[src/rtl/tx_preamble_inserter.sv]
// tx_preamble_inserter: puts a PN7-derived QPSK preamble in front of each
// frame, forwards the payload symbols unchanged, and optionally appends a
// zero-valued guard interval.
// Optional feature macro: TX_GUARD_EN (guard interval after each frame).
// The output is a single registered valid/ready stage at 1 symbol/cycle.
module tx_preamble_inserter #(
   parameter int PREAMBLE_LEN = 32,
   parameter int GUARD_LEN    = 8
) (
   input  logic               clk,
   input  logic               rst,
   input  logic               s_axis_valid,
   output logic               s_axis_ready,
   input  logic signed [15:0] s_axis_i,
   input  logic signed [15:0] s_axis_q,
   input  logic               s_axis_sop,
   input  logic               s_axis_last,
   input  logic               s_axis_is_parity,
   output logic               m_axis_valid,
   input  logic               m_axis_ready,
   output logic signed [15:0] m_axis_i,
   output logic signed [15:0] m_axis_q,
   output logic               m_axis_sop,
   output logic               m_axis_last,
   output logic               m_axis_is_parity,
   output logic               m_axis_is_preamble,
   output logic [15:0]        drop_cnt
);

   localparam logic [6:0]         LFSR_SEED = 7'h7F;
   localparam logic signed [15:0] SYM_P     = 16'sh5A82;
   localparam logic signed [15:0] SYM_N     = 16'shA57E;
   localparam logic [7:0]         PRE_LAST  = 8'(PREAMBLE_LEN - 1);
`ifdef TX_GUARD_EN
   localparam logic [7:0]         GRD_LAST  = 8'(GUARD_LEN - 1);
`endif

   // Elaboration-time range checks on the length parameters.
   if (PREAMBLE_LEN < 1 || PREAMBLE_LEN > 256) begin : g_bad_pre_len
      $error("PREAMBLE_LEN must be in 1..256");
   end
   if (GUARD_LEN < 1 || GUARD_LEN > 256) begin : g_bad_grd_len
      $error("GUARD_LEN must be in 1..256");
   end

   typedef enum logic [1:0] {
      ST_IDLE     = 2'd0,
      ST_PREAMBLE = 2'd1,
`ifdef TX_GUARD_EN
      ST_PAYLOAD  = 2'd2,
      ST_GUARD    = 2'd3
`else
      ST_PAYLOAD  = 2'd2
`endif
   } state_t;

   state_t             state, state_nxt;
   logic [7:0]         cnt, cnt_nxt;
   logic [6:0]         lfsr, lfsr_src, lfsr_step;
   logic               out_ld;
   logic               lfsr_adv, drop_inc;
   logic               sym_vld, sym_sop, sym_last, sym_par, sym_pre;
   logic signed [15:0] sym_i, sym_q, pre_i, pre_q;

   // The output register is the single point of advance for every state.
   assign out_ld = !m_axis_valid || m_axis_ready;

   // In IDLE the generator always starts from the seed, so the first
   // preamble symbol can be loaded in the same cycle the sop is seen.
   // Each symbol consumes two LFSR bits: I = bit n, Q = bit n+1.
   assign lfsr_src  = (state == ST_IDLE) ? LFSR_SEED : lfsr;
   assign lfsr_step = {lfsr_src[4:0], lfsr_src[6] ^ lfsr_src[5], lfsr_src[5] ^ lfsr_src[4]};
   assign pre_i     = lfsr_src[6] ? SYM_P : SYM_N;
   assign pre_q     = lfsr_src[5] ? SYM_P : SYM_N;

   // State register.
   always_ff @(posedge clk) begin
      if (rst) state <= ST_IDLE;
      else     state <= state_nxt;
   end

   // Next state, input ready and the symbol to load into the output register.
   always_comb begin
      state_nxt    = state;
      cnt_nxt      = cnt;
      s_axis_ready = 1'b0;
      sym_vld      = 1'b0;
      sym_i        = '0;
      sym_q        = '0;
      sym_sop      = 1'b0;
      sym_last     = 1'b0;
      sym_par      = 1'b0;
      sym_pre      = 1'b0;
      lfsr_adv     = 1'b0;
      drop_inc     = 1'b0;
      case (state)
         ST_IDLE: begin
            // The sop beat is held back (not handshaked) so it becomes the
            // first payload symbol once the preamble is out.
            s_axis_ready = !(s_axis_valid && s_axis_sop);
            if (s_axis_valid && !s_axis_sop) begin
               drop_inc = 1'b1;
            end else if (s_axis_valid && s_axis_sop && out_ld) begin
               sym_vld  = 1'b1;
               sym_i    = pre_i;
               sym_q    = pre_q;
               sym_sop  = 1'b1;
               sym_pre  = 1'b1;
               lfsr_adv = 1'b1;
               cnt_nxt  = (PRE_LAST == 8'd0) ? 8'd0 : 8'd1;
               state_nxt = (PRE_LAST == 8'd0) ? ST_PAYLOAD : ST_PREAMBLE;
            end
         end
         ST_PREAMBLE: begin
            if (out_ld) begin
               sym_vld  = 1'b1;
               sym_i    = pre_i;
               sym_q    = pre_q;
               sym_pre  = 1'b1;
               lfsr_adv = 1'b1;
               if (cnt == PRE_LAST) begin
                  cnt_nxt   = 8'd0;
                  state_nxt = ST_PAYLOAD;
               end else begin
                  cnt_nxt = cnt + 8'd1;
               end
            end
         end
         ST_PAYLOAD: begin
            s_axis_ready = out_ld;
            if (out_ld && s_axis_valid) begin
               sym_vld = 1'b1;
               sym_i   = s_axis_i;
               sym_q   = s_axis_q;
               sym_par = s_axis_is_parity;
`ifdef TX_GUARD_EN
               sym_last = 1'b0;
               if (s_axis_last) begin
                  cnt_nxt   = 8'd0;
                  state_nxt = ST_GUARD;
               end
`else
               sym_last = s_axis_last;
               if (s_axis_last) begin
                  cnt_nxt   = 8'd0;
                  state_nxt = ST_IDLE;
               end
`endif
            end
         end
`ifdef TX_GUARD_EN
         ST_GUARD: begin
            if (out_ld) begin
               sym_vld = 1'b1;
               if (cnt == GRD_LAST) begin
                  sym_last  = 1'b1;
                  cnt_nxt   = 8'd0;
                  state_nxt = ST_IDLE;
               end else begin
                  cnt_nxt = cnt + 8'd1;
               end
            end
         end
`endif
         default: state_nxt = ST_IDLE;
      endcase
   end

   // Output register, symbol counter, LFSR and drop counter.
   always_ff @(posedge clk) begin
      if (rst) begin
         m_axis_valid       <= 1'b0;
         m_axis_i           <= '0;
         m_axis_q           <= '0;
         m_axis_sop         <= 1'b0;
         m_axis_last        <= 1'b0;
         m_axis_is_parity   <= 1'b0;
         m_axis_is_preamble <= 1'b0;
         cnt                <= 8'd0;
         lfsr               <= LFSR_SEED;
         drop_cnt           <= 16'd0;
      end else begin
         cnt <= cnt_nxt;
         if (lfsr_adv) lfsr <= lfsr_step;
         if (drop_inc && drop_cnt != 16'hFFFF) drop_cnt <= drop_cnt + 16'd1;
         if (out_ld) begin
            m_axis_valid <= sym_vld;
            if (sym_vld) begin
               m_axis_i           <= sym_i;
               m_axis_q           <= sym_q;
               m_axis_sop         <= sym_sop;
               m_axis_last        <= sym_last;
               m_axis_is_parity   <= sym_par;
               m_axis_is_preamble <= sym_pre;
            end
         end
      end
   end

endmodule

[config.mk]
export PLATFORM = asap7
export DESIGN_NAME = tx_preamble_inserter
export DESIGN_NICKNAME = d
export VERILOG_FILES = /design/src/rtl/tx_preamble_inserter.sv
export SDC_FILE = /design/constraint.sdc
export NUM_CORES = 1
export LEC_CHECK = 0
export BUFFER_PORTS_ARGS = -buffer_cell BUFx2_ASAP7_75t_R
export CAP_MARGIN = 20
export CORE_MARGIN = 1.2
export CORE_UTILIZATION = 55
export CORNER = BC
export DETAILED_ROUTE_END_ITERATION = 7
export GPL_TIMING_DRIVEN = 0
export PLACE_DENSITY = 0.93
export SLEW_MARGIN = 5
export SYNTH_ARGS = -nofsm -noshare
export SYNTH_HDL_FRONTEND = slang
export SYNTH_SLANG_ARGS = --single-unit
[constraint.sdc]
# times in ps, capacitances in fF
create_clock -name clk -period 260 [get_ports clk]
set_input_delay 78 -clock clk [delete_from_list [all_inputs] [get_ports clk]]
set_output_delay 78 -clock clk [all_outputs]
set_load 2 [all_outputs]
==> out/metrics.yaml, run 1 <==
sta:
  finalMaxSlewViolations: 0
  worstMarginPinSlew_ps: 59.9
  post-route-min-period_ps: 252
  fmax_ghz: 3.97
  fin_crit_sh_pct: 96.9
  worst_slack_ps: 8.09
  rsz0062_at_grt: "false"
  setup_tns_ps: 0
  relSlewSlack_pct: 81.3
  setup_viol: 0
  hold_viol_final: 0
  fin_skew_ps: 4.00
route:
  antenna_left: 0
  drc: 0
  wl_m4_um: 112
  drt_iter0_drc: 93
  vias_per_cell: 6.49
  post_drt_wl_per_cell_um: 1.72
  vias: 3947
  routed_wl_um: 1050
  dr.pass1.iters: 3
  m2_length_um: 409
  m3_length_um: 485
floorplanning:
  die_area_um2: 146
  rows: 35
  initial_utilization_pct: 56.8
  die_w_um: 12.1
  core-area_um2: 90.8
  io_pins: 93
  die_height_um: 12.1
power:
  ir_worst_vdd_uv: 6090
  finalPower_w: 0.00135
  switchingPower_w: 0.000491
  power_frac_seq_pct: 41.1
  cellInternalPower_w: 0.000858
  power_leakage_nw: 39.7
  p_sw_share_pct: 36.4
  pwr-share-comb_pct: 39.1
  pwr-share-clk_pct: 19.7
  pwr_density_cell_mw_per_mm2: 21800
setup_path:
  r2r_slack_ps: 41
  worstPathArrival_ps: 174
  worstReg2RegEnd: "cnt[5]$_SDFFE_PP0P_"
  critPathCapture: "s_axis_ready"
  cp-start-kind: "flop"
  r2r_start: "state[0]$_SDFFE_PP0P_"
  path_max_fanout: 10
  criticalPathCategory: "reg2out"
  worst_ep_required_time_ps: 182
  rr_worst_depth: 6
  timing.critical_path.from: "state[1]$_SDFFE_PP0P_"
  worst_setup_path_end_kind: "output port"
yosys:
  synth-seq-area-share_pct: 39.5
  syn_nets: 470
  synth_top_area_share_pct: 39.5
  syn_area_per_cell_um2: 0.120
  syn_area_um2: 51.6
  yosys.area.top_type: "DFFHQNx1"
  ys_ff_latch: 70
  synth_cell_types: 34
  yosys_warnings: 1
  postSynthCellCount: 431
  synthTopCellsByArea: "DFFHQNx1 40%, NAND2x1 7.6%, AND3x1 7.3%"
global_routing:
  grt_pass1_wl_um: 1720
  globalRoute.totalOverflow: 0
  grt_usage_pct: 8.68
  grt_max_degree: 12
  grt_pass1_vias: 3903
clocking:
  clkLatencyLatePin_ps: 46
  cts_hold_repair.buffers: 0
  htreeDepth: 3
  clock-sinks: 70
  root_buffer: "BUFx2"
  cts_buffers: 9
  cts_tree: "done"
  clk_pin_slew_ps: 25
  cts.path.max_buffers: 2
final_layout:
  area_growth_pct: 19.8
  fin_area_um2: 61.8
  multiInputGateArea_um2: 26.5
  n_antenna_cell: 0
  drive_above_1_share_pct: 32.5
  seq_area_um2: 20.4
  finalNetCount: 572
  fillers: 492
outcome:
  status: "complete, no violations"
placement:
  gp_congestion: 0.514
  portBuffers: 91
  dp_hpwl_um: 803
  dpl_cell_area_um2: 60.3
  place_ws_ps: 9.82
worst_hold_path:
  worstHoldStart: "lfsr[2]$_SDFFE_PP1P_"
  hold_path.class: "reg2reg"
run:
  maxCapViolations: 0
[critical path, stage by stage (launching register included)]
cell,delay [ps]
DFFHQNx1,44
BUFx6f,20
OR3x1,20
OA211x2,25
BUFx2,16
[timing repair]
| action | 4_1_cts | 5_1_grt |
|---|---|---|
| setup buffers | 0 | 1 |
| endpoints found under the setup margin | 0 | 1 |
| hold endpoints to repair | 0 | 0 |
| resized for setup | 0 | 1 |
[how the worst min path moves through the flow]
| stage | to | slack, ps | depth (start not counted) |
|---|---|---|---|
| floorplan | lfsr[2]$_SDFFE_PP1P_ | 42 | 2 |
| global placement | lfsr[3]$_SDFFE_PP1P_ | 43 | 2 |
| detailed placement | lfsr[2]$_SDFFE_PP1P_ | 44 | 2 |
| CTS | lfsr[2]$_SDFFE_PP1P_ | 45 | 2 |
| global route | m_axis_is_parity$_SDFFE_PP0P_ | 42 | 3 |
| finish | lfsr[2]$_SDFFE_PP1P_ | 44 | 2 |
[sequential cells by signal (all words and copies together), names as in the netlist]
signal / flops
cnt: 8
drop_cnt: 16
lfsr: 7
m_axis_i: 16
m_axis_is_parity: 1
m_axis_is_preamble: 1
m_axis_last: 1
m_axis_q: 16
m_axis_sop: 1
m_axis_valid: 1
state: 2
[synthesized netlist by cell type]
library cell and number:
DFFHQNx1 70, INVx1 64, NAND2x1 45, AND3x1 43
NOR2x1 43, OR3x1 42, BUFx2 20, AO21x1 14
OA21x2 11, OA211x2 10, OR4x1 10, OAI21x1 8
AND2x2 7, AOI21x1 7, OR5x1 4, NOR3x1 3
XNOR2x1 3, XNOR2x2 3, AND2x4 2, AND3x2 2
AND4x1 2, AO32x1 2, AOI211x1 2, BUFx6f 2
OR2x2 2, XOR2x2 2, AND5x1 1, AO22x1 1
BUFx3 1, INVx2 1, NAND2x2 1, OR3x2 1
OR4x2 1, OR5x2 1
[final cells by class]
type                       instances  area share, %
inverter                          65           4.62
buffer                            22           2.85
tap                               70           3.30
clock inverter                     2          0.236
timing repair buffer              92           10.9
sequential                        70           33.0
multi-input combinational        273           42.9
clock buffer                      14           2.24
[power by group through the flow]
stage	clock network, W	registers, W	logic, W
floorplan	0	0.000558	0.000431
global placement	0	0.000562	0.000530
detailed placement	0	0.000563	0.000536
CTS	0.000267	0.000545	0.000538
global route	0.000279	0.000560	0.000554
finish	0.000266	0.000555	0.000528
[kinds of logic (layout without fill, tap and decap cells)]
kind of cell,after synthesis,count (layout),synth area share [%]
simple gates,210,210,37.2
compound gates,55,55,11.6
flops,70,70,39.5
xor+xnor,8,8,2.57
buf+inv,88,195,9.10
[placed cells by master (no fill, tap or decap)]
master	n
OR2x2	2
OR5x1	4
OA21x2	11
BUFx2	121
AND3x2	2
NAND2x1	45
XNOR2x1	3
AO22x1	1
BUFx6f	2
OR4x2	1
XOR2x2	2
NOR2x1	43
OA211x2	10
DFFHQNx1	69
OAI21x1	8
AND2x4	2
BUFx4f	1
OR3x2	1
OR5x2	1
AND3x1	43
BUFx12	2
NOR3x1	3
AO21x1	14
INVx3	2
OR3x1	42
AND2x2	7
NAND2x2	1
OR4x1	10
XNOR2x2	3
BUFx3	2
AOI211x1	2
AOI21x1	7
INVx1	64
DFFHQNx2	1
AND5x1	1
INVx2	1
AO32x1	2
AND4x1	2
[routing by layer]
metal,vias up,part of all wire [%],GRT usage [%]
M4,47,11,3.23
M3,229,46,16.6
M2,2057,39,20.0
M1,1614,-,-
M7,-,0,0
M5,0,3.8,2.63
M6,0,0,0
[through the flow]
| step | util, % | instances | hold WS (ps) |
|---|---|---|---|
| 2_1_floorplan | - | 431 | 42.5 |
| 3_5_place_dp | 66.4 | 592 | 43.7 |
| 6_report | 68.1 | 608 | 44.4 |
| 3_3_place_gp | 66.4 | 592 | 43.4 |
| 4_1_cts | 68.1 | 608 | 44.6 |
| 5_1_grt | 68.1 | 608 | 42.3 |
Note: power is estimated with default switching activity, not from simulation.
==> inputs of run 2 (changes only) <==
- CORE_MARGIN: 1.2 -> 0.5
- REMOVE_ABC_BUFFERS: not set -> 1
==> run 2 against run 1 <==
  * Die area decreased by 22%
  * Register-to-register slack worse by 19 ps
  * Critical endpoint unchanged
  * Critical path depth is 2 lower
  * Non-clock buffer count shrank 15
==> out/metrics.yaml, run 2 (same netlist as run 1, synthesis figures left out) <==
route:
  drc: 0  # unchanged
  vias: 3869  # was 3947
  post_drt_wl_per_cell_um: 1.58  # was 1.72 um
  drt_iter0_drc: 96  # was 93
  m3_length_um: 467  # was 485 um
  wl_m4_um: 88  # was 112 um
  antenna_left: 0  # unchanged
  routed_wl_um: 934  # was 1050 um
  vias_per_cell: 6.52  # was 6.49
  m2_length_um: 344  # was 409 um
  dr.pass1.iters: 3  # unchanged
setup_path:
  crit_slowest_cell: "DFFHQNx2"  # was DFFHQNx1
  worstPathArrival_ps: 171  # was 174 ps
  cpPeakStageDelay_ps: 68  # was 44 ps
  r2r_start: "state[1]$_SDFFE_PP0P_"  # was state[0]$_SDFFE_PP0P_
  critPathCapture: "s_axis_ready"  # unchanged
  cp-start-kind: "flop"  # unchanged
  path_max_fanout: 14  # was 10
  worst_ep_required_time_ps: 182  # about the same
  rr_worst_depth: 7  # was 6
  timing.critical_path.from: "state[0]$_SDFFE_PP0P_"  # was state[1]$_SDFFE_PP0P_
  cp.depth: 2  # was 4
  crit_chain: "OA211x2 > BUFx2"  # was BUFx6f > OR3x1 > OA211x2 > BUFx2
  crit_buf_inv: 1  # was 2
  worst_setup_path_end_kind: "output port"  # unchanged
  r2r_slack_ps: 22  # was 41 ps
  worstReg2RegEnd: "m_axis_q[5]$_SDFFE_PP0P_"  # was cnt[5]$_SDFFE_PP0P_
  path_delay_family: "flip-flops"  # unchanged
  criticalPathCategory: "reg2out"  # unchanged
placement:
  portBuffers: 92  # was 91
  dp_hpwl_um: 676  # was 803 um
  dp_cells: 573  # was 592
  gp_congestion: 0.532  # was 0.514
global_routing:
  grt_usage_pct: 10.3  # was 8.68%
  grt_max_degree: 43  # was 12
  grt_pass1_wl_um: 1560  # was 1720 um
  grt_pass1_vias: 3764  # was 3903
  globalRoute.totalOverflow: 0  # unchanged
floorplanning:
  die_height_um: 10.7  # was 12.1 um
  initial_utilization_pct: 56.8  # unchanged
  die_w_um: 10.7  # was 12.1 um
  die_area_um2: 114  # was 146 um^2
  rows: 35  # unchanged
  io_pins: 93  # unchanged
  core-area_um2: 90.8  # unchanged
sta:
  fin_crit_sh_pct: 95.7  # was 96.9%
  hold_viol_final: 0  # unchanged
  fmax_ghz: 4.02  # was 3.97 GHz
  fin_skew_ps: 4.90  # was 4.00 ps
  post-route-min-period_ps: 249  # was 252 ps
  worstMarginPinSlew_ps: 181  # was 59.9 ps
  relSlewSlack_pct: 43.4  # was 81.3%
  finalMaxSlewViolations: 0  # unchanged
  setup_viol: 0  # unchanged
  rsz0062_at_grt: "false"  # unchanged
clocking:
  clk_pin_slew_ps: 29  # was 25 ps
  cts.path.max_buffers: 2  # unchanged
  clkLatencyLatePin_ps: 48  # was 46 ps
  htreeDepth: 3  # unchanged
  cts_buffers: 9  # unchanged
  root_buffer: "BUFx2"  # unchanged
  cts_tree: "done"  # unchanged
  clock-sinks: 70  # unchanged
final_layout:
  drive_above_1_share_pct: 31.0  # was 32.5%
  area_growth_pct: 19.9  # was 19.8%
  fin_cells: 593  # was 608
  mostFrequentLayoutCells: "102 x BUFx2, 68 x DFFHQNx1, 64 x INVx1"  # was 121 x BUFx2, 69 x DFFHQNx1, 64 x INVx1
  layout_commonest_cell: "BUFx2"  # unchanged
  n_antenna_cell: 0  # unchanged
  finalNetCount: 557  # was 572
  largest_registers: "drop_cnt: 16 flops, m_axis_i: 16 flops, m_axis_q: 16 flops"  # unchanged
power:
  finalPower_w: 0.00142  # was 0.00135 W
  power_leakage_nw: 40.4  # was 39.7 nW
  pwr_density_cell_mw_per_mm2: 22900  # was 21800 mW/mm^2
  ir_worst_vdd_uv: 7520  # was 6090 uV
run:
  maxCapViolations: 0  # unchanged
worst_hold_path:
  hold_path.class: "in2reg"  # was reg2reg
outcome:
  status: "complete, no violations"  # unchanged
-- run 2: cell count changes in the layout (fill, tap and decap cells not counted), sizes merged --
cell	before	now
BUF	128	112
INV	67	68
-- run 2: worst min-delay path by stage --
stage,cells after the start,slack (ps),from,end
2_1_floorplan,2,42,lfsr[2]$_SDFFE_PP1P_,lfsr[2]$_SDFFE_PP1P_
3_3_place_gp,2,43,lfsr[3]$_SDFFE_PP1P_,lfsr[3]$_SDFFE_PP1P_
3_5_place_dp,2,44,lfsr[2]$_SDFFE_PP1P_,lfsr[2]$_SDFFE_PP1P_
4_1_cts,3,44,s_axis_i[0],m_axis_i[0]$_SDFFE_PP0P_
5_1_grt,3,43,s_axis_i[0],m_axis_i[0]$_SDFFE_PP0P_
6_report,3,44,s_axis_i[0],m_axis_i[0]$_SDFFE_PP0P_
-- run 2: report_power, final --
group	total, W	switching (W)	internal [W]	leakage (nW)
sequential	0.000560	0.0000565	0.000504	11.3
clock	0.000337	0.000152	0.000185	1.72
combinational	0.000522	0.000284	0.000238	27.4
total	0.00142	0.000493	0.000926	40.4
-- run 2: worst min-delay path, stage by stage --
cell	delay (ps)
BUFx2	11
NAND2x1	9
AOI21x1	8
-- run 2: layer usage --
layer	vias up	part of all wire [%]	track usage [%]
M7	-	0	0
M6	0	0	0
M5	0	3.6	3.26
M4	52	9.4	2.35
M3	220	50	21.2
M2	2013	37	23.4
M1	1584	-	-
-- run 2: stage by stage --
stage          setup WS (ps)  setup TNS (ps)  area (um^2)  hold WS [ps]  util [%]
6_report                11.1               0         61.9          44.1      68.1
5_1_grt                 5.71               0         61.9          42.7      68.1
4_1_cts                 1.20               0         61.5          43.7      67.7
3_5_place_dp           -39.5            -706         59.4          44.0      65.4
3_3_place_gp            -118           -4128         58.5          43.4      64.4
2_1_floorplan          -70.9           -2061         49.8          42.5         -
-- run 2: final cells by class --
class	count	area (um^2)
flip-flops and latches	70	20.4
clock buffers	13	1.84
well taps	70	2.04
inverters	65	2.87
fillers	483	29.0
clock inverters	3	0.219
multi-input cells	273	26.5
repair buffers	99	7.93
-- run 2: what timing repair did --
item / 4_1_cts / 5_1_grt
setup buffers: 0 / 4
endpoints found under the setup margin: 1 / 2
hold buffers: 0 / 0
gates resized for setup: 2 / 1
==> inputs of run 3 (changes only) <==
- REMOVE_ABC_BUFFERS: 1 -> not set
==> run 3 against run 2 <==
  * First-iteration DRC count is 30% lower
  * Via count is 3.3% higher
  * Cell count is 2.7% higher
  * Global-route usage is 0.36 points higher
  * Maximum frequency is 1.6% lower
  * Count of clock-buffer cells in the layout is 1 higher
  * Register-to-register slack better by 19 ps
  * Total power is 1.1% higher
  * Critical path type unchanged
  * Largest power group unchanged
  * Highest routed layer unchanged
==> out/metrics.yaml, run 3 (same netlist as run 1, synthesis figures left out) <==
setup_path:
  cp-start-kind: "flop"  # unchanged
  crit_slowest_cell: "DFFHQNx1"  # was DFFHQNx2
  crit_buf_inv: 2  # was 1
  path_delay_family: "flip-flops"  # unchanged
  rr_worst_depth: 6  # was 7
  cpPeakStageDelay_ps: 47  # was 68 ps
  crit_chain: "BUFx6f > OR3x1 > OA211x2 > BUFx2"  # was OA211x2 > BUFx2
  criticalPathCategory: "reg2out"  # unchanged
  cp.depth: 4  # was 2
  worst_setup_path_end_kind: "output port"  # unchanged
  worstPathArrival_ps: 175  # was 171 ps
  path_max_fanout: 4  # was 14
  worst_ep_required_time_ps: 182  # about the same
worst_hold_path:
  hold_path.class: "in2reg"  # unchanged
  hold_depth: 3  # unchanged
global_routing:
  grt_max_degree: 13  # was 43
  grt_usage_pct: 10.7  # was 10.3%
  grt_pass1_wl_um: 1590  # was 1560 um
  grt_pass1_vias: 3796  # was 3764
  globalRoute.totalOverflow: 0  # unchanged
sta:
  finalMaxSlewViolations: 0  # unchanged
  setup_viol: 0  # unchanged
  fin_crit_sh_pct: 97.3  # was 95.7%
  rsz0062_at_grt: "false"  # unchanged
  worstMarginPinSlew_ps: 55.8  # was 181 ps
  hold_viol_final: 0  # unchanged
  fmax_ghz: 3.95  # was 4.02 GHz
  fin_skew_ps: 4.53  # was 4.90 ps
  post-route-min-period_ps: 253  # was 249 ps
  setup_tns_ps: 0  # unchanged
  relSlewSlack_pct: 82.5  # was 43.4%
placement:
  dp_cells: 592  # was 573
  portBuffers: 91  # was 92
  dp_hpwl_um: 744  # was 676 um
  gp_congestion: 0.540  # was 0.532
power:
  cellInternalPower_w: 0.000933  # was 0.000926 W
  finalPower_w: 0.00143  # was 0.00142 W
  pwr_density_cell_mw_per_mm2: 22900  # about the same
  power_frac_seq_pct: 38.8  # was 39.5%
  pwr-share-clk_pct: 24.2  # was 23.7%
  ir_worst_vdd_uv: 7390  # was 7520 uV
  switchingPower_w: 0.000501  # was 0.000493 W
  p_sw_share_pct: 34.9  # was 34.7%
  pwr-share-comb_pct: 37.0  # was 36.8%
  power_leakage_nw: 40.5  # was 40.4 nW
clocking:
  cts_hold_repair.buffers: 0  # unchanged
  clkLatencyLatePin_ps: 47  # was 48 ps
  htreeDepth: 3  # unchanged
  cts.path.max_buffers: 2  # unchanged
  clock-sinks: 70  # unchanged
  clk_pin_slew_ps: 28  # was 29 ps
  cts_tree: "done"  # unchanged
  root_buffer: "BUFx2"  # unchanged
  cts_buffers: 9  # unchanged
floorplanning:
  core-area_um2: 90.8  # unchanged
  rows: 35  # unchanged
  die_height_um: 10.7  # unchanged
  die_w_um: 10.7  # unchanged
  die_area_um2: 114  # unchanged
  io_pins: 93  # unchanged
  initial_utilization_pct: 56.8  # unchanged
route:
  dr.pass1.iters: 3  # unchanged
  wl_m4_um: 125  # was 88 um
  vias_per_cell: 6.56  # was 6.52
  m2_length_um: 340  # was 344 um
  routed_wl_um: 981  # was 934 um
  drc: 0  # unchanged
  m3_length_um: 492  # was 467 um
  drt_iter0_drc: 67  # was 96
  post_drt_wl_per_cell_um: 1.61  # was 1.58 um
  antenna_left: 0  # unchanged
  vias: 3996  # was 3869
final_layout:
  mostFrequentLayoutCells: "120 x BUFx2, 69 x DFFHQNx1, 64 x INVx1"  # was 102 x BUFx2, 68 x DFFHQNx1, 64 x INVx1
  largest_registers: "drop_cnt: 16 flops, m_axis_i: 16 flops, m_axis_q: 16 flops"  # unchanged
  fin_cells: 609  # was 593
  finalNetCount: 573  # was 557
  area_growth_pct: 21.2  # was 19.9%
  drive_above_1_share_pct: 32.7  # was 31.0%
  layout_commonest_cell: "BUFx2"  # unchanged
  n_antenna_cell: 0  # unchanged
run:
  maxCapViolations: 0  # unchanged
outcome:
  status: "complete, no violations"  # unchanged
## run 3: cell types whose count changed in the layout (fill, tap and decap cells not counted), sizes merged
cell	previous run	this run
INV	68	67
BUF	112	129
## run 3: worst reg2reg max path, stage delays in order, from the launching register on
cell and delay [ps]:
DFFHQNx2 69, AND2x2 31, AO22x1 27, OR3x1 25
BUFx2 25, AO21x1 22, AO32x1 22
## run 3: worst paths after layout
| kind | startpoint | slack [ps] | end |
|---|---|---|---|
| setup / recovery | state[1]$_SDFFE_PP0P_ | 7 | s_axis_ready |
| hold / removal | s_axis_q[0] | 45 | m_axis_q[0]$_SDFFE_PP0P_ |
| setup reg to reg | state[0]$_SDFFE_PP0P_ | 40 | cnt[5]$_SDFFE_PP0P_ |
| hold reg to reg | lfsr[2]$_SDFFE_PP1P_ | 45 | lfsr[2]$_SDFFE_PP1P_ |
## run 3: final cells by class
type / count / area (um^2)
fillers: 448 / 28.3
multi-input cells: 273 / 26.5
inverters: 65 / 2.86
repair buffers: 93 / 6.81
flip-flops and latches: 70 / 20.4
plain buffers: 22 / 1.76
clock inverters: 2 / 0.175
well taps: 70 / 2.04
clock buffers: 14 / 1.95
## run 3: timing repair
action,4_1_cts,5_1_grt
setup buffers,0,2
hold endpoints to repair,0,0
setup endpoints to repair,1,1
gates resized for setup,1,0
## run 3: power groups by stage
stage	Sequential [W]	Clock (W)	Combinational [W]
6_report	0.000557	0.000347	0.000530
3_3_place_gp	0.000562	0	0.000528
5_1_grt	0.000561	0.000361	0.000552
2_1_floorplan	0.000558	0	0.000431
4_1_cts	0.000547	0.000349	0.000536
3_5_place_dp	0.000563	0	0.000532
## run 3: per-layer routing
metal	track usage [%]	part of all wire, %
M6	0	0
M4	3.29	13
M2	23.8	35
M5	2.32	2.3
M3	22.4	50
M7	0	0
## run 3: metrics by stage
step	utilization (%)	setup WS (ps)	instance area (um^2)	hold slack (ps)
4_1_cts	68.7	0.452	62.4	43.9
6_report	68.8	7.08	62.5	44.9
2_1_floorplan	-	38.2	51.6	42.5
5_1_grt	68.8	0.903	62.5	41.7
3_3_place_gp	66.4	11.2	60.3	43.5
3_5_place_dp	66.4	9.72	60.3	44.0
